### src/rtl/iter_alu.sv
// Multi-cycle ALU: single-cycle add/shift/logic plus iterative shift-add multiply
// and restoring divide, all behind a registered start/busy/done handshake.
module iter_alu #(
  parameter int unsigned WIDTH = 8,
  parameter int unsigned SHW   = $clog2(WIDTH)
) (
  input  logic             clk,
  input  logic             rst,
  input  logic             start_in,
  input  logic [2:0]       unit_sel_in,
  input  logic             op_sel_in,
  input  logic             mul_seg_sel,
  input  logic [WIDTH-1:0] acc_in,
  input  logic [WIDTH-1:0] src_in,
  output logic             busy_out,
  output logic             done_out,
  output logic [WIDTH-1:0] alu_res_out,
  output logic             zero_out,
  output logic             carry_out
);

  localparam int unsigned CW = SHW + 1;
  localparam int unsigned PW = 2 * WIDTH;

  localparam logic [2:0] U_ADD   = 3'b000;
  localparam logic [2:0] U_MUL   = 3'b001;
  localparam logic [2:0] U_SHIFT = 3'b010;
  localparam logic [2:0] U_PASS  = 3'b011;
  localparam logic [2:0] U_OR    = 3'b100;
  localparam logic [2:0] U_XOR   = 3'b101;
  localparam logic [2:0] U_AND   = 3'b110;
  localparam logic [2:0] U_DIV   = 3'b111;

  typedef enum logic [1:0] {IDLE, RUN, DONE} state_t;

  state_t           state_q, state_d;
  logic [CW-1:0]    cnt_q, cnt_d;
  logic [2:0]       unit_q, unit_d;
  logic             op_q, op_d;
  logic             seg_q, seg_d;
  logic             neg_q, neg_d;
  logic [WIDTH-1:0] a_q, a_d;
  logic [WIDTH-1:0] b_q, b_d;
  logic [WIDTH-1:0] hi_q, hi_d;
  logic [WIDTH-1:0] lo_q, lo_d;
  logic [WIDTH-1:0] res_q, res_d;
  logic             zero_q, zero_d;
  logic             carry_q, carry_d;
  logic             busy_q, busy_d;
  logic             done_q, done_d;

  logic [WIDTH-1:0] acc_mag, src_mag;
  logic             signed_mul;
  logic             iter;
  logic [WIDTH:0]   add_sum;
  logic [WIDTH:0]   mul_sum;
  logic [WIDTH:0]   rem_sh;
  logic             div_ge;
  logic [WIDTH-1:0] div_diff;
  logic [PW-1:0]    prod;
  logic [PW-1:0]    prod_fin;
  logic [WIDTH-1:0] res_c;

  // Datapath helpers and next-state / result selection
  always_comb begin
    state_d = state_q;
    cnt_d   = cnt_q;
    unit_d  = unit_q;
    op_d    = op_q;
    seg_d   = seg_q;
    neg_d   = neg_q;
    a_d     = a_q;
    b_d     = b_q;
    hi_d    = hi_q;
    lo_d    = lo_q;
    res_d   = res_q;
    zero_d  = zero_q;
    carry_d = carry_q;

    acc_mag    = acc_in[WIDTH-1] ? (~acc_in + WIDTH'(1)) : acc_in;
    src_mag    = src_in[WIDTH-1] ? (~src_in + WIDTH'(1)) : src_in;
    signed_mul = (unit_sel_in == U_MUL) && op_sel_in;
    iter       = (unit_q == U_MUL) || (unit_q == U_DIV);

    add_sum  = {1'b0, a_q} + {1'b0, (op_q ? ~b_q : b_q)} + (WIDTH+1)'(op_q);
    mul_sum  = {1'b0, hi_q} + {1'b0, (lo_q[0] ? a_q : WIDTH'(0))};
    rem_sh   = {hi_q, lo_q[WIDTH-1]};
    div_ge   = rem_sh >= {1'b0, b_q};
    div_diff = rem_sh[WIDTH-1:0] - b_q;
    prod     = {hi_q, lo_q};
    prod_fin = neg_q ? (~prod + PW'(1)) : prod;

    case (unit_q)
      U_ADD:   res_c = add_sum[WIDTH-1:0];
      U_MUL:   res_c = seg_q ? prod_fin[PW-1:WIDTH] : prod_fin[WIDTH-1:0];
      U_SHIFT: res_c = op_q ? (a_q >> b_q[SHW-1:0]) : (a_q << b_q[SHW-1:0]);
      U_PASS:  res_c = b_q;
      U_OR:    res_c = a_q | b_q;
      U_XOR:   res_c = a_q ^ b_q;
      U_AND:   res_c = a_q & b_q;
      U_DIV:   res_c = op_q ? hi_q : lo_q;
      default: res_c = '0;
    endcase

    case (state_q)
      IDLE, DONE: begin
        state_d = IDLE;
        if (start_in) begin
          // Multiplier runs on magnitudes; sign is reapplied when the result is taken
          state_d = RUN;
          cnt_d   = '0;
          unit_d  = unit_sel_in;
          op_d    = op_sel_in;
          seg_d   = mul_seg_sel;
          neg_d   = signed_mul && (acc_in[WIDTH-1] ^ src_in[WIDTH-1]);
          a_d     = signed_mul ? acc_mag : acc_in;
          b_d     = src_in;
          hi_d    = '0;
          lo_d    = (unit_sel_in == U_MUL) ? (signed_mul ? src_mag : src_in) : acc_in;
        end
      end
      RUN: begin
        if (iter && (cnt_q != CW'(WIDTH))) begin
          cnt_d = cnt_q + CW'(1);
          if (unit_q == U_MUL) begin
            hi_d = mul_sum[WIDTH:1];
            lo_d = {mul_sum[0], lo_q[WIDTH-1:1]};
          end else begin
            hi_d = div_ge ? div_diff : rem_sh[WIDTH-1:0];
            lo_d = {lo_q[WIDTH-2:0], div_ge};
          end
        end else begin
          // Final cycle: sign/segment or quotient/remainder selection
          state_d = DONE;
          res_d   = res_c;
          zero_d  = (res_c == '0);
          carry_d = (unit_q == U_ADD) ? add_sum[WIDTH] : 1'b0;
        end
      end
      default: state_d = IDLE;
    endcase

    busy_d = (state_d == RUN);
    done_d = (state_d == DONE);
  end

  always_ff @(posedge clk) begin
    if (rst) begin
      state_q <= IDLE;
      cnt_q   <= '0;
      unit_q  <= '0;
      op_q    <= 1'b0;
      seg_q   <= 1'b0;
      neg_q   <= 1'b0;
      a_q     <= '0;
      b_q     <= '0;
      hi_q    <= '0;
      lo_q    <= '0;
      res_q   <= '0;
      zero_q  <= 1'b1;
      carry_q <= 1'b0;
      busy_q  <= 1'b0;
      done_q  <= 1'b0;
    end else begin
      state_q <= state_d;
      cnt_q   <= cnt_d;
      unit_q  <= unit_d;
      op_q    <= op_d;
      seg_q   <= seg_d;
      neg_q   <= neg_d;
      a_q     <= a_d;
      b_q     <= b_d;
      hi_q    <= hi_d;
      lo_q    <= lo_d;
      res_q   <= res_d;
      zero_q  <= zero_d;
      carry_q <= carry_d;
      busy_q  <= busy_d;
      done_q  <= done_d;
    end
  end

  assign busy_out    = busy_q;
  assign done_out    = done_q;
  assign alu_res_out = res_q;
  assign zero_out    = zero_q;
  assign carry_out   = carry_q;

endmodule
### config.mk
export PLATFORM = ihp-sg13g2
export DESIGN_NAME = iter_alu
export DESIGN_NICKNAME = d
export VERILOG_FILES = /design/src/rtl/iter_alu.sv
export SDC_FILE = /design/constraint.sdc
export NUM_CORES = 1
export LEC_CHECK = 0
export ABC_AREA = 1
export ABC_CLOCK_PERIOD_IN_PS = 5500
export BUFFER_PORTS_ARGS = -buffer_cell sg13g2_buf_2
export CAP_MARGIN = 10
export CORE_MARGIN = 24
export CORE_UTILIZATION = 41
export DETAILED_ROUTE_END_ITERATION = 10
export GPL_ROUTABILITY_DRIVEN = 0
export PLACE_DENSITY_LB_ADDON = 0.05
export SLEW_MARGIN = 20
export SYNTH_ARGS = -nofsm -noshare
export SYNTH_HDL_FRONTEND = slang
export SYNTH_SLANG_ARGS = --single-unit
### constraint.sdc
create_clock -name clk -period 5.5 [get_ports clk]
set_clock_uncertainty 0.1 [all_clocks]
set_input_delay 0.55 -clock clk [delete_from_list [all_inputs] [get_ports clk]]
set_output_delay 0.55 -clock clk [all_outputs]
set_load 0.01 [all_outputs]
### ihp-sg13g2_excerpts/config.mk
# Some lines of ihp-sg13g2/config.mk
# A value set with ?= is a default, which the design's own settings replace.
export DONT_USE_CELLS += \
sg13g2_lgcp_1 \
sg13g2_sighold \
sg13g2_slgcp_1 \
sg13g2_dfrbp_2
export IO_PLACER_V ?= Metal2
export IO_PLACER_H ?= Metal3
export CORE_MARGIN ?= 17.5
export PLACE_DENSITY ?= 0.65
export MIN_ROUTING_LAYER    ?= Metal2
export MAX_ROUTING_LAYER    ?= Metal5
### ihp-sg13g2_excerpts/tech.lef
# Some lines of ihp-sg13g2/lef/sg13g2_tech.lef
LAYER Metal1
  TYPE ROUTING ;
  DIRECTION HORIZONTAL ;
  PITCH 0.42 ;
  WIDTH 0.16 ;
END Metal1
LAYER Metal2
  TYPE ROUTING ;
  DIRECTION VERTICAL ;
  PITCH 0.48 ;
  WIDTH 0.20 ;
END Metal2
LAYER Metal3
  TYPE ROUTING ;
  DIRECTION HORIZONTAL ;
  PITCH 0.42 ;
  WIDTH 0.20 ;
END Metal3
LAYER Metal4
  TYPE ROUTING ;
  DIRECTION VERTICAL ;
  PITCH 0.48 ;
  WIDTH 0.20 ;
END Metal4
LAYER Metal5
  TYPE ROUTING ;
  DIRECTION HORIZONTAL ;
  PITCH 0.42 ;
  WIDTH 0.20 ;
END Metal5
# Some lines of ihp-sg13g2/lef/sg13g2_stdcell.lef
SITE CoreSite
  CLASS CORE ;
  SIZE 0.48 BY 3.78 ;
END CoreSite
### ihp-sg13g2_excerpts/setRC.tcl
# Some lines of ihp-sg13g2/setRC.tcl
# Resistance in kohm and capacitance in pF, per um of wire. Final timing uses extracted values instead.
set_layer_rc -layer Metal2 -resistance 2.53519E-03 -capacitance 1.69121E-04
set_layer_rc -layer Metal3 -resistance 1.54329E-03 -capacitance 1.82832E-04
set_layer_rc -layer Metal4 -resistance 6.31424E-04 -capacitance 1.66454E-04
set_layer_rc -layer Metal5 -resistance 6.84051E-04 -capacitance 8.57431E-05
set_wire_rc -signal -resistance 2.07259E-03 -capacitance 1.73072E-04
set_wire_rc -clock -resistance 2.48603E-03 -capacitance 1.44812E-04
### ihp-sg13g2_excerpts/cells.lib
/* An excerpt, not the whole library; the values are those that the flow read. It holds, for a
   selection of cell families, the type with the most instances after synthesis of run 1. It also
   covers part of the worst setup path after layout of run 1. Delay tables are given for some arcs
   of that path, cut to the rows and columns near its slews and loads. Of an arc's conditions, only
   those that set its delay on the path are kept. Everything else is left out. */
/* ihp-sg13g2/lib/sg13g2_stdcell_typ_1p20V_25C.lib */
library (sg13g2_stdcell_typ_1p20V_25C) {
  delay_model : table_lookup;
  capacitive_load_unit (1,pf);
  leakage_power_unit : "1pW";
  time_unit : "1ns";
  voltage_unit : "1V";
  nom_temperature : 25;
  nom_voltage : 1.2;
  operating_conditions (sg13g2_stdcell_typ_1p20V_25C) {
    process : 1;
    temperature : 25;
    voltage : 1.2;
  }
  lu_table_template (TIMING_DELAY_7x7ds1) {
    variable_1 : input_net_transition;
    variable_2 : total_output_net_capacitance;
  }
  cell (sg13g2_a21oi_1) {
    area : 9.072;
    cell_leakage_power : 114.477;
    pin (Y) {
      direction : "output";
      function : "!((A1*A2)+B1)";
    }
    pin (A1) {
      direction : "input";
      capacitance : 0.00301392;
      rise_capacitance : 0.00298592;
      fall_capacitance : 0.00304192;
    }
    pin (A2) {
      direction : "input";
      capacitance : 0.00304949;
      rise_capacitance : 0.00309582;
      fall_capacitance : 0.00300316;
    }
    pin (B1) {
      direction : "input";
      capacitance : 0.00287829;
      rise_capacitance : 0.0029488;
      fall_capacitance : 0.00280779;
    }
  }
  cell (sg13g2_a221oi_1) {
    area : 14.5152;
    pin (Y) {
      direction : "output";
      function : "!((A1*A2)+(B1*B2)+C1)";
      timing () {
        related_pin : "A2";
        timing_sense : negative_unate;
        timing_type : combinational;
        when : "(A1 * B1 * !B2 * !C1)";
        cell_rise (TIMING_DELAY_7x7ds1) {
          index_1 ("0.0186, 0.0966, 0.174");
          index_2 ("0.001, 0.0234, 0.039");
          values ( \
            "0.118621, 0.318279, 0.455509", \
            "0.148888, 0.349803, 0.48724", \
            "0.16945, 0.373222, 0.510878" \
          );
        }
      }
    }
    pin (A1) {
      direction : "input";
      capacitance : 0.00296655;
      rise_capacitance : 0.00294125;
      fall_capacitance : 0.00299185;
    }
    pin (A2) {
      direction : "input";
      capacitance : 0.00300247;
      rise_capacitance : 0.00305076;
      fall_capacitance : 0.00295419;
    }
    pin (B1) {
      direction : "input";
      capacitance : 0.00292453;
      rise_capacitance : 0.00291621;
      fall_capacitance : 0.00293285;
    }
    pin (B2) {
      direction : "input";
      capacitance : 0.00302059;
      rise_capacitance : 0.00308525;
      fall_capacitance : 0.00295594;
    }
    pin (C1) {
      direction : "input";
      capacitance : 0.0028559;
      rise_capacitance : 0.00293337;
      fall_capacitance : 0.00277843;
    }
  }
  cell (sg13g2_dfrbpq_1) {
    area : 48.9888;
    cell_leakage_power : 510.516;
    pin (Q) {
      direction : "output";
      function : "IQ";
      timing () {
        related_pin : "CLK";
        timing_sense : non_unate;
        timing_type : rising_edge;
        cell_rise (TIMING_DELAY_7x7ds1) {
          index_1 ("0.0186, 0.0966");
          index_2 ("0.001, 0.0234, 0.039");
          values ( \
            "0.156312, 0.221556, 0.264872", \
            "0.193883, 0.259702, 0.303134" \
          );
        }
      }
    }
    pin (CLK) {
      direction : "input";
      capacitance : 0.00276968;
      rise_capacitance : 0.00296935;
      fall_capacitance : 0.00253673;
    }
    pin (D) {
      direction : "input";
      capacitance : 0.00141962;
      rise_capacitance : 0.00140953;
      fall_capacitance : 0.00142972;
    }
    pin (RESET_B) {
      direction : "input";
      capacitance : 0.00508666;
      rise_capacitance : 0.00509659;
      fall_capacitance : 0.00507838;
    }
    ff (IQ,IQN) {
      clear : "RESET_B'";
      clocked_on : "CLK";
      next_state : "D";
    }
  }
  cell (sg13g2_inv_1) {
    area : 5.4432;
    cell_leakage_power : 63.0032;
    pin (Y) {
      direction : "output";
      function : "!(A)";
      timing () {
        related_pin : "A";
        timing_sense : negative_unate;
        timing_type : combinational;
        cell_fall (TIMING_DELAY_7x7ds1) {
          index_1 ("0.0966, 0.174");
          index_2 ("0.001, 0.0234");
          values ( \
            "0.0396842, 0.11785", \
            "0.0504068, 0.151895" \
          );
        }
      }
    }
    pin (A) {
      direction : "input";
      capacitance : 0.00286745;
      rise_capacitance : 0.0029192;
      fall_capacitance : 0.00281571;
    }
  }
  cell (sg13g2_nand2_1) {
    area : 7.2576;
    cell_leakage_power : 81.2456;
    pin (Y) {
      direction : "output";
      function : "!(A*B)";
    }
    pin (A) {
      direction : "input";
      capacitance : 0.00288593;
      rise_capacitance : 0.00292764;
      fall_capacitance : 0.00284422;
    }
    pin (B) {
      direction : "input";
      capacitance : 0.00297812;
      rise_capacitance : 0.00309603;
      fall_capacitance : 0.0028602;
    }
  }
  cell (sg13g2_nor3_1) {
    area : 9.072;
    pin (Y) {
      direction : "output";
      function : "!(A+B+C)";
      timing () {
        related_pin : "A";
        timing_sense : negative_unate;
        timing_type : combinational;
        cell_rise (TIMING_DELAY_7x7ds1) {
          index_1 ("0.0186, 0.0966, 0.174");
          index_2 ("0.039, 0.0648");
          values ( \
            "0.412142, 0.637529", \
            "0.439952, 0.666129", \
            "0.461865, 0.68812" \
          );
        }
      }
    }
    pin (A) {
      direction : "input";
      capacitance : 0.00301098;
      rise_capacitance : 0.00297013;
      fall_capacitance : 0.00305182;
    }
    pin (B) {
      direction : "input";
      capacitance : 0.00302226;
      rise_capacitance : 0.00301265;
      fall_capacitance : 0.00303188;
    }
    pin (C) {
      direction : "input";
      capacitance : 0.00289876;
      rise_capacitance : 0.00297618;
      fall_capacitance : 0.00282134;
    }
  }
  cell (sg13g2_o21ai_1) {
    area : 9.072;
    cell_leakage_power : 126.64;
    pin (Y) {
      direction : "output";
      function : "!((A1+A2)*B1)";
      timing () {
        related_pin : "A2";
        timing_sense : negative_unate;
        timing_type : combinational;
        cell_fall (TIMING_DELAY_7x7ds1) {
          index_1 ("0.3294, 0.6408");
          index_2 ("0.001, 0.0234, 0.039");
          values ( \
            "0.0903018, 0.244209, 0.320506", \
            "0.105905, 0.314431, 0.408094" \
          );
        }
      }
    }
    pin (A1) {
      direction : "input";
      capacitance : 0.00337155;
      rise_capacitance : 0.00346418;
      fall_capacitance : 0.00327892;
    }
    pin (A2) {
      direction : "input";
      capacitance : 0.0033406;
      rise_capacitance : 0.00352754;
      fall_capacitance : 0.00315366;
    }
    pin (B1) {
      direction : "input";
      capacitance : 0.00320963;
      rise_capacitance : 0.00329962;
      fall_capacitance : 0.00311964;
    }
  }
}
# [Use of the excerpt's cells after synthesis of run 1]
[synth_cells_by_type] lib_cell="nand2_1" count=173 total_area_um2=1255.6
[synth_cells_by_type] lib_cell="o21ai_1" count=93 total_area_um2=843.7
[synth_cells_by_type] lib_cell="inv_1" count=89 total_area_um2=484.4
[synth_cells_by_type] lib_cell="a21oi_1" count=88 total_area_um2=798.3
[synth_cells_by_type] lib_cell="dfrbpq_1" count=54 total_area_um2=2645.4
[synth_cells_by_type] lib_cell="nor3_1" count=16 total_area_um2=145.2
[synth_cells_by_type] lib_cell="a221oi_1" count=8 total_area_um2=116.1
[synth_cells_by_type] lib_cell="types not in the excerpt (21)" count=295 total_area_um2=2935.1
[synth_cells_by_type] lib_cell="total" count=816 total_area_um2=9223.8

# [Cell delays on the worst setup path of the routed design of run 1]
# With extracted wires. A load is pins plus wire; the timer also models wire resistance, so a delay can differ from the table's value at that load.
[layout_path_start] path_type="reg-to-reg" launch_clk_at_ns=0.1796
[layout_path_arcs] lib_cell="dfrbpq_1" pins="CLK->Q" edges="rise->rise" input_wire_delay_ns=0.0000 input_transition_ns=0.0301 load_pF=0.0231 cell_delay_ns=0.2263
[layout_path_arcs] lib_cell="inv_1" pins="A->Y" edges="rise->fall" input_wire_delay_ns=0.0001 input_transition_ns=0.1002 load_pF=0.0202 cell_delay_ns=0.1080
[layout_path_arcs] lib_cell="nor3_1" pins="A->Y" edges="fall->rise" input_wire_delay_ns=0.0001 input_transition_ns=0.0868 load_pF=0.0402 cell_delay_ns=0.4469
[layout_path_arcs] lib_cell="o21ai_1" pins="A2->Y" edges="rise->fall" input_wire_delay_ns=0.0009 input_transition_ns=0.5204 load_pF=0.0081 cell_delay_ns=0.1592
[layout_path_arcs] lib_cell="nor2_1" pins="B->Y" edges="fall->rise" input_wire_delay_ns=0.0000 input_transition_ns=0.1152 load_pF=0.0495 cell_delay_ns=0.3618
[layout_path_arcs] lib_cell="nor2_1" pins="B->Y" edges="rise->fall" input_wire_delay_ns=0.0005 input_transition_ns=0.4173 load_pF=0.0178 cell_delay_ns=0.1883
[layout_path_arcs] lib_cell="buf_1" pins="A->X" edges="fall->fall" input_wire_delay_ns=0.0001 input_transition_ns=0.1484 load_pF=0.0502 cell_delay_ns=0.2154
[layout_path_arcs] lib_cell="buf_1" pins="A->X" edges="fall->fall" input_wire_delay_ns=0.0020 input_transition_ns=0.1606 load_pF=0.0263 cell_delay_ns=0.1661
[layout_path_arcs] lib_cell="a221oi_1" pins="A2->Y" edges="fall->rise" input_wire_delay_ns=0.0001 input_transition_ns=0.0885 load_pF=0.0036 cell_delay_ns=0.1694
[layout_capture] arrival_time_ns=2.2246 t_required_ns=5.4416 path_slack_ns=3.2170

==> results of run 1 <==
[layout by cell type (no fill, tap or decap), drive strengths merged, types with 28 or more instances in the layout]
cell type,count
dfrbpq,54
xnor2,28
o21ai,93
tiehi,54
nand3,79
nand2,180
inv,91
a21oi,88
buf,96
nor2,53
[area by class of cell]
| type | count | area, µm² |
|---|---|---|
| Multi-Input combinational cell | 621 | 5630 |
| Inverter | 89 | 484 |
| Clock inverter | 2 | 10.9 |
| Tie cell | 54 | 392 |
| Timing Repair Buffer | 87 | 695 |
| Clock buffer | 9 | 212 |
| Fill cell | 1479 | 12000 |
| Sequential cell | 54 | 2650 |
[flip-flops by register name, indices dropped and copies added, names as in the netlist, 3 cells and up]
signal	count
cnt_q	4
a_q	8
unit_q	3
b_q	8
hi_q	8
alu_res_out	8
lo_q	8
[cell families after synthesis]
family                    synth area share [%]
and+or+nand+nor                           33.7
AOI/OAI and AO/OA                         22.0
buffers and inverters                     10.2
DFF                                       28.7
xor gates and xnor gates                  5.35
other                                   0.0787
[where the power goes]
part / switching [W] / internal, W
Clock: 0.000102 / 0.000122
Combinational: 0.000143 / 0.0000699
Sequential: 0.0000204 / 0.000559
[worst max-delay path by stage]
stage                     to  slack, ps
CTS                  lo_q[0]       3260
floorplan           zero_out       3710
finish               lo_q[0]       3220
global route         lo_q[0]       2970
detailed placement   lo_q[0]       3270
global placement     lo_q[0]       3300
[metrics by stage]
step | worst slack [ps] | hold WS [ps]
4_1_cts | 3260 | 192
3_3_place_gp | 3300 | 184
2_1_floorplan | 3710 | 164
3_5_place_dp | 3270 | 183
5_1_grt | 2970 | 214
6_report | 3220 | 187
[routing by layer]
metal | global-route usage [%] | share of wire (%)
Metal3 | 14.4 | 47
Metal2 | 20.4 | 48
Metal5 | 0 | 0.052
Metal4 | 0.510 | 5.4
[tightest hold or removal path, cell delays in order, from the launching register on]
cell,delay [ps]
dfrbpq_1,180
a21oi_1,40
nor3_1,30
==> results.md, run 1 <==
- The primary flip-flop cell chosen by synthesis mapping is dfrbpq_1.
- The number of buffers created by CTS is 9.
- The number of resized instances in the post-cts repair step is 0.
- Synthesis inferred between 50 and 60 register bits.
- The average instance area after synthesis is about 11 µm².
- The count of input and output buffers is 35.
- The antenna cell count is 0.
- The critical path's slowest cell is nor3_1.
- The pin count of the biggest net entering global routing is 9.
- The remaining routing DRC violations is 0.
- The count of different cell masters after synthesis is 28.
- Summed over all cells, the static leakage comes to 762 nW.
- The setup path with the least slack is of type flop to flop.
- The total of hold buffers inserted after clock tree synthesis is 0.
- The mean routed wirelength per cell is around 27 µm.
- The number of nets in the final layout is 940.
- The leading area contributor after synthesis is dfrbpq_1.
- The number of global-route vias before repair came to between 5,000 and 6,000.
- The clock-pin slew on the worst setup and hold paths is roughly 30 ps.
- In this run the worst setup path begins at unit_q[2].
- The required time of the critical path is 5440 ps.
- The worst setup path is launched from a flop.
- The first global-routing pass estimated approximately 39,000 µm of wire.
- The number of buffers and inverters on the critical path is 3.
- The synthesis warning total is 1.
- The final cycle utilization of the critical path is between 40% and 50%.
- Wires add up to between 20,000 and 25,000 µm.
- The sum of Metal4 wire segment lengths after detailed routing is between 1000 and 1500 µm.
- The number of hold violations in the final report is 0.
- The starting utilization of the core area is 41.8%.
- The die boundary height is approximately 200 µm.
- After detailed routing, the Metal3 layer carries approximately 12,000 µm of wire.
- The first-iteration detailed-routing DRC count is 390.
- The highest ir drop seen on vdd is ~1.0 mV.
- The max-slew violation count came to 0.
- The netlist area before placement is a little over 9000 µm².
- The total power consumption of the routed design is around 0.0010 W.
- After synthesis, the most frequently instantiated cells are nand2_1 (173), o21ai_1 (93), inv_1 (89), a21oi_1 (88), nand3_1 (79).
- On the critical path the largest part of the delay comes from simple AND/OR/NAND/NOR gates.
- Along the worst path, the maximum fanout reaches 8.
- The worst hold path passes through 2 cells.
- Once layout is done, the placed cells without fillers occupy 10,100 µm².
- The launching point of the worst reg2reg path is unit_q[2].
- For this block, wires on Metal2 add up to 11,900 µm.
- The power density over the cells is 101 nW/µm².
- The synthesized design devotes to its leading area cell type between 20 and 30% of total area.
- The signal on the critical path passes through inv_1, nor3_1, o21ai_1, nor2_1, nor2_1, buf_1, buf_1, a221oi_1.
- The largest single stage delay on the critical path is between 400 and 500 ps.
- The worst pin sits at a relative slew slack of about 75%.
- The source-to-sink clock delay at the later pin of the worst-skew pair is between 150 and 200 ps.
- No sink is reached through more buffers than the 2 on the longest clock path.
- In this run the worst hold path is classified as flop to flop.
- Setup violations remaining at the end of the flow were counted as 0.
- The floorplan row count is 39.
- The flow inserted 0 tap cells.
- The worst register-to-register path ends at lo_q[0].
- The root buffer cell is buf_8.
- The area growth from synthesis to layout is 9.17%.
- Buffers added to address setup during post-CTS repair amount to 0.
- The run finished with clean final reports.
- The horizontal extent of the die is slightly below 200 µm.
- The cell count after placement is a little over 900.
- The sequential element share of the synthesized area is about 29%.
- The TritonCTS clock tree is built.
- The shortest clock period the worst path allows after layout is ~2300 ps.
- The vias per cell is 6.25.
- The number of antenna violations at the first check in global routing is 0.
- Max-cap violations in this run came to 0.
- The die covers ~39,000 µm².
- The via total after detailed routing is between 5,000 and 6,000.
- The pin slew with the least headroom to its limit is roughly 640 ps.
- The global-route congestion overflow total is 0.
- The critical path runs through a total of 8 cells.
- Measured on the finished design, the core utilization comes to 45.6%.
- The gate count of the mapped netlist is about 820.
- The number of routed nets with antenna violations is 0.
- The total negative setup slack is 0 ps.
- The post-detailed-placement half-perimeter wirelength is 20,300 µm.
- Across all register-to-register paths, the minimum setup slack is ~3200 ps.
- In the post-synthesis netlist, the biggest area contributors are dfrbpq_1 (29%), nand2_1 (14%), o21ai_1 (9.1%).
- The worst reg-to-reg path cell count is 8.
- Pin placement for this block handled 36 I/O pins.
- The placeable core region is 22,100 µm².
- The total global routing track utilization is under 10%.
- Setup repair after global routing left no endpoint under its margin.
- The peak clock frequency supported by timing is approximately 440 MHz.
- The placed instances occupy a cell area of between 9000 and 10,000 µm².
- In the final layout, the share of cells above drive strength 1 is 6.55%.
- The finished layout holds 916 standard cells, fillers aside.
- The endpoint type of the worst setup path is a flop.
- The launch point of the worst hold path is cnt_q[2].
- Yosys instantiated no cell more often than nand2_1.
- The number of max-fanout violations in the final report is 0.
- Before antenna repair, the detailed router went through 4 iterations.
- The H-tree depth is 3.
- The worst hold endpoint is cnt_q[2].
- The clock net in this run drives a total of 54 sinks.
- Data arrives at the worst endpoint at around 2200 ps.
Note: power is estimated with default switching activity, not from simulation.
==> run 2, diff against run 1 <==
--- a/config.mk
+++ b/config.mk
@@ -6,7 +6,7 @@
 export NUM_CORES = 1
 export LEC_CHECK = 0
 export ABC_AREA = 1
-export ABC_CLOCK_PERIOD_IN_PS = 5500
+export ABC_CLOCK_PERIOD_IN_PS = 2170
 export BUFFER_PORTS_ARGS = -buffer_cell sg13g2_buf_2
 export CAP_MARGIN = 10
 export CORE_MARGIN = 24
==> constraint.sdc (replaced) <==
create_clock -name clk -period 2.17 [get_ports clk]
set_clock_uncertainty 0.1 [all_clocks]
set_input_delay 0.217 -clock clk [delete_from_list [all_inputs] [get_ports clk]]
set_output_delay 0.217 -clock clk [all_outputs]
set_load 0.01 [all_outputs]
==> results.md, run 2 (synthesis gave the netlist of run 1 again) <==
- The run finished with clean final reports.
- The total of hold buffers inserted after clock tree synthesis is 0.
- The biggest fanout along the worst timing path is 5.
- The number of hold violations in the final report is 0.
- The number of max-fanout violations in the final report is 0.
- The leakage power is ~750 nW.
- The total negative setup slack is 0 ps.
- Summing all non-filler instances in the final layout gives an area of 10,300 µm².
- Static timing analysis puts the maximum clock frequency at between 500 and 600 MHz.
- The final layout contains between 900 and 1,000 nets.
- Using the TritonRoute via totals, the vias-per-cell ratio works out to roughly 6.2.
- The post-detailed-placement half-perimeter wirelength is between 20,000 and 25,000 µm.
- In this run the standard cell core region covers 22,100 µm².
- Leaving out fill and tap cells, the most frequent cells in the layout are nand2_1 (173), o21ai_1 (93), inv_1 (88), a21oi_1 (88), nand3_1 (79).
- The power density over the cells is ~250 nW/µm².
- The clock net in this run drives a total of 54 sinks.
- The worst relative slew slack is roughly four fifths.
- The number of tap cells added at floorplan is 0.
- The data arrival time of the critical path is a little under 2000 ps.
- The maximum root-to-sink buffer count is 2.
- The max-slew violation count is 0.
- The critical path's slowest cell is dfrbpq_1.
- For this run the aggregate overflow at the end of global routing stands at 0.
- On the worst path, the slowest cell contributes a delay of between 200 and 250 ps.
- The area growth from synthesis to layout is 11.7%.
- The worst hold path cell count is 3.
- Together, buffers and inverters on the worst path number 1.
- The total routed wirelength is around 25,000 µm.
- At the pin with the least slew margin, the transition time is 495 ps.
- The signal on the critical path passes through inv_2, nand4_1, nor3_2, nand4_1, nand2_2, nand3_1, nor3_1, o21ai_1, a21oi_1, nand2_1, nor2_2, nand2_2, nand2_2.
- In this run the worst setup path begins at lo_q[3].
- The final count of negative-setup-slack endpoints is 0.
- Sequential cells account for around 57% of the total power.
- The detail route stage leaves a number of antenna-violating nets equal to 0.
- The pin count of the biggest net entering global routing is 9.
- Leaving out fill and tap cells, the most frequent cell in the layout is nand2_1.
- The setup slack at placement is 102 ps.
- The worst setup path category is flop to flop.
- The source-to-sink clock delay at the later pin of the worst-skew pair is about 190 ps.
- The worst hold path begins at mul_seg_sel.
- Of the total power, combinational logic draws a little over a fifth.
- Net switching is roughly a quarter of the power.
- The share of layout cells above drive strength 1 is slightly above 7%.
- For this run, the detailed router's first-pass iteration total came to 4.
- The first routing iteration left slightly above 400 violations.
- Clock-pin slew was measured on the worst setup and hold paths at roughly 30 ps.
- The kind of cell with the highest combined delay along the critical path is simple AND/OR/NAND/NOR gates.
- The count of pins on the block boundary is 36.
- For this run, the total global-route usage over all layers was measured as between 8 and 9%.
- The number of global-route vias before repair is approximately 5,700.
- The antenna cell count is 0.
- The most numerous cell on the critical path is nand2_2.
- The worst path uses about nine tenths of the clock period.
- The die is 198 µm wide.
- The routed design could run at a clock period as short as about 2000 ps.
- The worst reg-to-reg path cell count is 13.
- In this run the number of cells on the critical path is 13.
- The worst setup path is captured at a flop.
- Across the VDD grid, the largest voltage drop is 4.27 mV.
- The internal portion of the total power is between 0.0015 and 0.002 W.
- The total die area is around 39,000 µm².
- The number of antenna violations at the first check in global routing was 0.
- The TritonCTS clock tree is built.
- The cell sitting at the root of the clock tree is a buf_8.
- The mean routed wirelength per cell is ~26 µm.
- For this run, design rule violations remaining after detail routing come to 0.
- Once the floorplan was initialized, standard cells occupied between 40% and 50% of the core.
- The die boundary height is 198 µm.
- The final core area utilization is between 40% and 50%.
- Input and output buffers added on the ports amount to 35.
- In this run the number of H-tree levels came out at 3.
- The sort of element at the start of the critical path is a flop.
- The kind of path behind the tightest hold check is primary input to flop.
- In this run the cell area measured after placement is between 10,000 and 15,000 µm².
- The global-route wire length before repair is between 30,000 and 40,000 µm.
- The final route contains just under 6,000 vias.
- Summed over all nets, the switching power comes to 0.000664 W.
- The launching point of the worst reg2reg path is lo_q[3].
- The tool flagged a number of max-cap violations equal to 0.
- Counting the buffers created by CTS gives 9.
- The clock group share of total power is about 22%.
- The floorplan has 39 rows.
- STA puts the critical path data required time at approximately 2100 ps.
- The setup slack after layout is roughly 180 ps.
-- run 2: cell types whose count changed in the layout (fill, tap and decap cells not counted) --
| cell | change |
|---|---|
| buf_1 | +26 |
| buf_4 | +1 |
| inv_1 | -3 |
| buf_2 | +3 |
| inv_2 | +3 |
-- run 2: repair_timing --
item                                    in CTS  in global routing
resized for setup                            0                  3
setup buffers                                0                  4
endpoints found under the setup margin       0                  4
-- run 2: metal layers --
metal / global-route usage (%) / up-vias / routed length, µm
Metal2: 20.8 / 2663 / 11900
Metal5: 0 / - / 17
Metal1: - / 2966 / -
Metal4: 0.272 / 6 / 1440
Metal3: 14.2 / 213 / 11300
-- run 2: cell type report --
class | count | area (µm²)
Multi-Input combinational cell | 621 | 5630
Inverter | 89 | 490
Sequential cell | 54 | 2650
Clock buffer | 9 | 212
Fill cell | 1464 | 11800
Timing Repair Buffer | 117 | 925
Clock inverter | 2 | 10.9
Tie cell | 54 | 392
-- run 2: path summary, 6_finish.rpt --
check	endpoint	slack, ps
setup reg to reg	zero_out	180
setup / recovery	zero_out	180
hold reg to reg	cnt_q[2]	190
hold / removal	seg_q	100
-- run 2: power by group through the flow --
stage	Sequential, W	Combinational [W]	Clock, W
floorplan	0.00145	0.000390	0
global placement	0.00148	0.000539	0
detailed placement	0.00148	0.000543	0
CTS	0.00146	0.000545	0.000579
global route	0.00147	0.000621	0.000614
finish	0.00147	0.000554	0.000561
-- run 2: worst register-to-register path, delay by kind of cell, from the launching register on --
kind | cells | stage delay [ps]
flops | 1 | 220
simple gates | 10 | 1220
buf+inv | 1 | 80
compound gates | 2 | 270
-- run 2: through the flow --
step	std cells	total power (W)	hold WS (ps)
after global routing	946	0.00271	82.3
after global placement	931	0.00202	176
after CTS	942	0.00259	84.9
after detailed placement	931	0.00202	177
after floorplan	869	0.00184	164
final	946	0.00258	104
==> run 3, diff against run 2 <==
--- a/config.mk
+++ b/config.mk
@@ -5,12 +5,11 @@
 export SDC_FILE = /design/constraint.sdc
 export NUM_CORES = 1
 export LEC_CHECK = 0
-export ABC_AREA = 1
-export ABC_CLOCK_PERIOD_IN_PS = 2170
+export ABC_CLOCK_PERIOD_IN_PS = 2100
 export BUFFER_PORTS_ARGS = -buffer_cell sg13g2_buf_2
 export CAP_MARGIN = 10
 export CORE_MARGIN = 24
-export CORE_UTILIZATION = 41
+export CORE_UTILIZATION = 63
 export DETAILED_ROUTE_END_ITERATION = 10
 export GPL_ROUTABILITY_DRIVEN = 0
 export PLACE_DENSITY_LB_ADDON = 0.05
==> constraint.sdc (replaced) <==
create_clock -name clk -period 2.1 [get_ports clk]
set_clock_uncertainty 0.1 [all_clocks]
set_input_delay 0.21 -clock clk [delete_from_list [all_inputs] [get_ports clk]]
set_output_delay 0.21 -clock clk [all_outputs]
set_load 0.01 [all_outputs]
==> results.md, run 3 <==
- The run finished with clean final reports.
- The share of layout cells above drive strength 1 is 8.50%.
- The repair_antennas step left the layout with diodes totalling 0.
- The first-iteration detailed-routing DRC count is ~760.
- The number of storage elements in the synthesis netlist is 54.
- The pin count of the biggest net entering global routing is 9.
- The final cycle utilization of the critical path is 96.0%.
- The library cell used most frequently in the layout, excluding fill and tap cells, is buf_1.
- The clock-pin slew on the worst setup and hold paths is 60 ps.
- In this run the remaining antenna-violating nets after routing total 0.
- The shortest clock period the worst path allows after layout is 2020 ps.
- After detailed routing, the average wire length per cell comes to approximately 26 µm.
- Max-cap violations in this run came to 0.
- The critical path is of the flop to flop type.
- The root buffer cell is buf_4.
- For this configuration, the core starts out at a cell density of between 60 and 70%.
- Measured on the finished design, the core utilization comes to a little under three quarters.
- The flow inserted 0 tap cells.
- For the pin with the worst max-slew slack, the measured transition is 561 ps.
- The global-route wire length before repair is 38,900 µm.
- The worst hold-check slack is between 40 and 50 ps.
- The number of buffers created by CTS is 9.
- The placeable core region is 16,000 µm².
- The sequential element share of the synthesized area is 25.4%.
- The cell with the most instances after synthesis is nand2_1.
- The number of antenna violations at the first check in global routing is 0.
- Static timing analysis puts the maximum clock frequency at between 400 and 500 MHz.
- The sum of buffers and inverters on the critical path is 5.
- In the synthesized netlist, the number of instances is between 800 and 900.
- The count of input and output buffers is 35.
- The number of hold violations in the final report was 0.
- The number of max-fanout violations in the final report is 0.
- Setup slack closes at about 85 ps.
- The power density over the cells is about 230 nW/µm².
- For this design, the slowest cell found on the critical path is dfrbpq_2.
- The routed layout has ~6,500 vias.
- The required time of the critical path is ~2100 ps.
- The worst relative slew slack is between 70 and 80%.
- The commonest cells after synthesis are nand2_1 (81), o21ai_1 (78), nor2_1 (77), buf_1 (64), dfrbpq_1 (54).
- STA classifies the critical path startpoint as a flop.
- The maximum root-to-sink buffer count is 2.
- The floorplan step defined a die boundary enclosing 31,100 µm².
- For this run, the number of Yosys warnings is 1.
- The vias per cell is between 6 and 7.
- CTS saw 54 sinks.
- The post-detailed-placement half-perimeter wirelength is approximately 20,000 µm.
- The number of hold buffers added after CTS was 0.
- The endpoint type of the worst setup path is a flop.
- The horizontal extent of the die is between 150 and 200 µm.
- The biggest cell delay along the critical path is ~210 ps.
- The setup slack at placement is -60.2 ps.
- The leading area contributor after synthesis is dfrbpq_1.
- The finished cells cover around 11,000 µm².
- The setup check on the worst reg-to-reg path leaves a slack of roughly 85 ps.
- The total of fill cells in the finished design is 858.
- The floorplan step set the die height to approximately 180 µm.
- The H-tree depth is 3.
- The synthesis-to-layout area growth is 9.23%.
- Across every metal layer, demand over resource in global routing totals 10.8%.
- The max-slew violation count is 0.
- The placed instances occupy a cell area of approximately 11,000 µm².
- The top cell types in the final layout, fill and taps aside, are buf_1 (98), nand2_1 (80), o21ai_1 (78).
- The first detailed-routing pass took 5 iterations.
- Walking the worst path, the cells encountered are buf_4, buf_1, inv_4, buf_4, o21ai_1, a22oi_1, a22oi_1, nor3_1, or4_1, a21oi_2, buf_8, nor2_1, xnor2_1, o21ai_1.
- Data arrives at the worst endpoint at 2020 ps.
- The biggest fanout along the worst timing path is 7.
- The count of different cell masters after synthesis is 39.
- The source-to-sink clock delay at the later pin of the worst-skew pair is around 250 ps.
- At the end of the flow, the number of nets in the layout was between 900 and 1,000.
- Ranked by total cell area, the synthesized netlist is headed by dfrbpq_1 (25%), xnor2_1 (7.3%), o21ai_1 (6.8%).
- The number of global-route vias before repair is 5,954.
- The highest ir drop seen on vdd is between 4 and 5 mV.
- Summed over its instances, the top area cell type makes up between 20% and 30% of the synthesized netlist area.
- Each instance of the synthesized netlist takes up on average around 12 µm².
- The cell family with the largest share of critical-path delay is compound AO/OA/AOI/OAI gates.
- The TritonCTS clock tree is built.
- Summed over all cells, the static leakage comes to between 300 and 400 nW.
- Summed over all layers, the routed wires come to about 25,000 µm.
- During I/O placement, the number of pins put on the boundary was 36.
- Summing every instance area after synthesis gives just over 10,000 µm².
- The floorplan row count is 33.
- The global-route congestion overflow total is 0.
- Setup violations remaining at the end of the flow were counted as 0.
- In the synthesized netlist the dominant register cell turns out to be dfrbpq_1.
- The kind of path behind the tightest hold check is primary input to flop.
- For this run, design rule violations remaining after detail routing come to 0.
[run 3: where the power goes]
group          switching [W]  internal [W]  total (W)
combinational       0.000419      0.000288   0.000707
clock               0.000236      0.000161   0.000398
sequential         0.0000436       0.00145    0.00149
total               0.000699       0.00190    0.00260
[run 3: cell type report]
type	count	area, µm²	area share (%)
inverters	49	272	2.40
tie cells	54	392	3.45
clock inverters	2	10.9	0.0958
repair buffers	152	1250	11.0
multi-input cells	645	6660	58.6
flip-flops and latches	54	2650	23.3
clock buffers	9	131	1.15
[run 3: logic make-up (layout without fill, tap and decap cells)]
logic type	Yosys count	in the layout	share of synthesized area [%]
buf+inv	142	212	10.6
xor+xnor	71	71	9.91
mux	24	24	4.57
other cells	1	54	0.0698
compound gates	207	207	20.2
flops	54	54	25.4
simple gates	343	343	29.1
[run 3: tightest hold or removal path, stage by stage]
cell and delay, ps:
buf_2 60, a22oi_1 60, inv_1 30
[run 3: path summary, 6_finish.rpt]
path / from / to / cells after the start
setup / recovery: b_q[1] / hi_q[4] / 14
hold / removal: mul_seg_sel / seg_q / 3
setup reg to reg: b_q[1] / hi_q[4] / 14
hold reg to reg: alu_res_out[1] / alu_res_out[1] / 2
[run 3: metal layers]
layer | global-route usage, % | routed length (µm) | vias up
Metal5 | 0 | 120 | -
Metal4 | 0.841 | 2180 | 17
Metal3 | 16.3 | 10900 | 379
Metal2 | 27.3 | 11800 | 2956
Metal1 | - | - | 3112
[run 3: stage by stage]
stage / TNS (ps) / total power (W) / std cells
3_5_place_dp: -278 / 0.00217 / 940
2_1_floorplan: 0 / 0.00199 / 895
3_3_place_gp: 0 / 0.00216 / 940
6_report: 0 / 0.00260 / 965
5_1_grt: -159 / 0.00271 / 965
4_1_cts: 0 / 0.00257 / 952
[run 3: timing repair]
| action | CTS | global route |
|---|---|---|
| pin swaps | 1 | 9 |
| gates cloned | 0 | 0 |
| resized for setup | 2 | 14 |
| setup endpoints to repair | 7 | 15 |
| setup buffers | 1 | 13 |
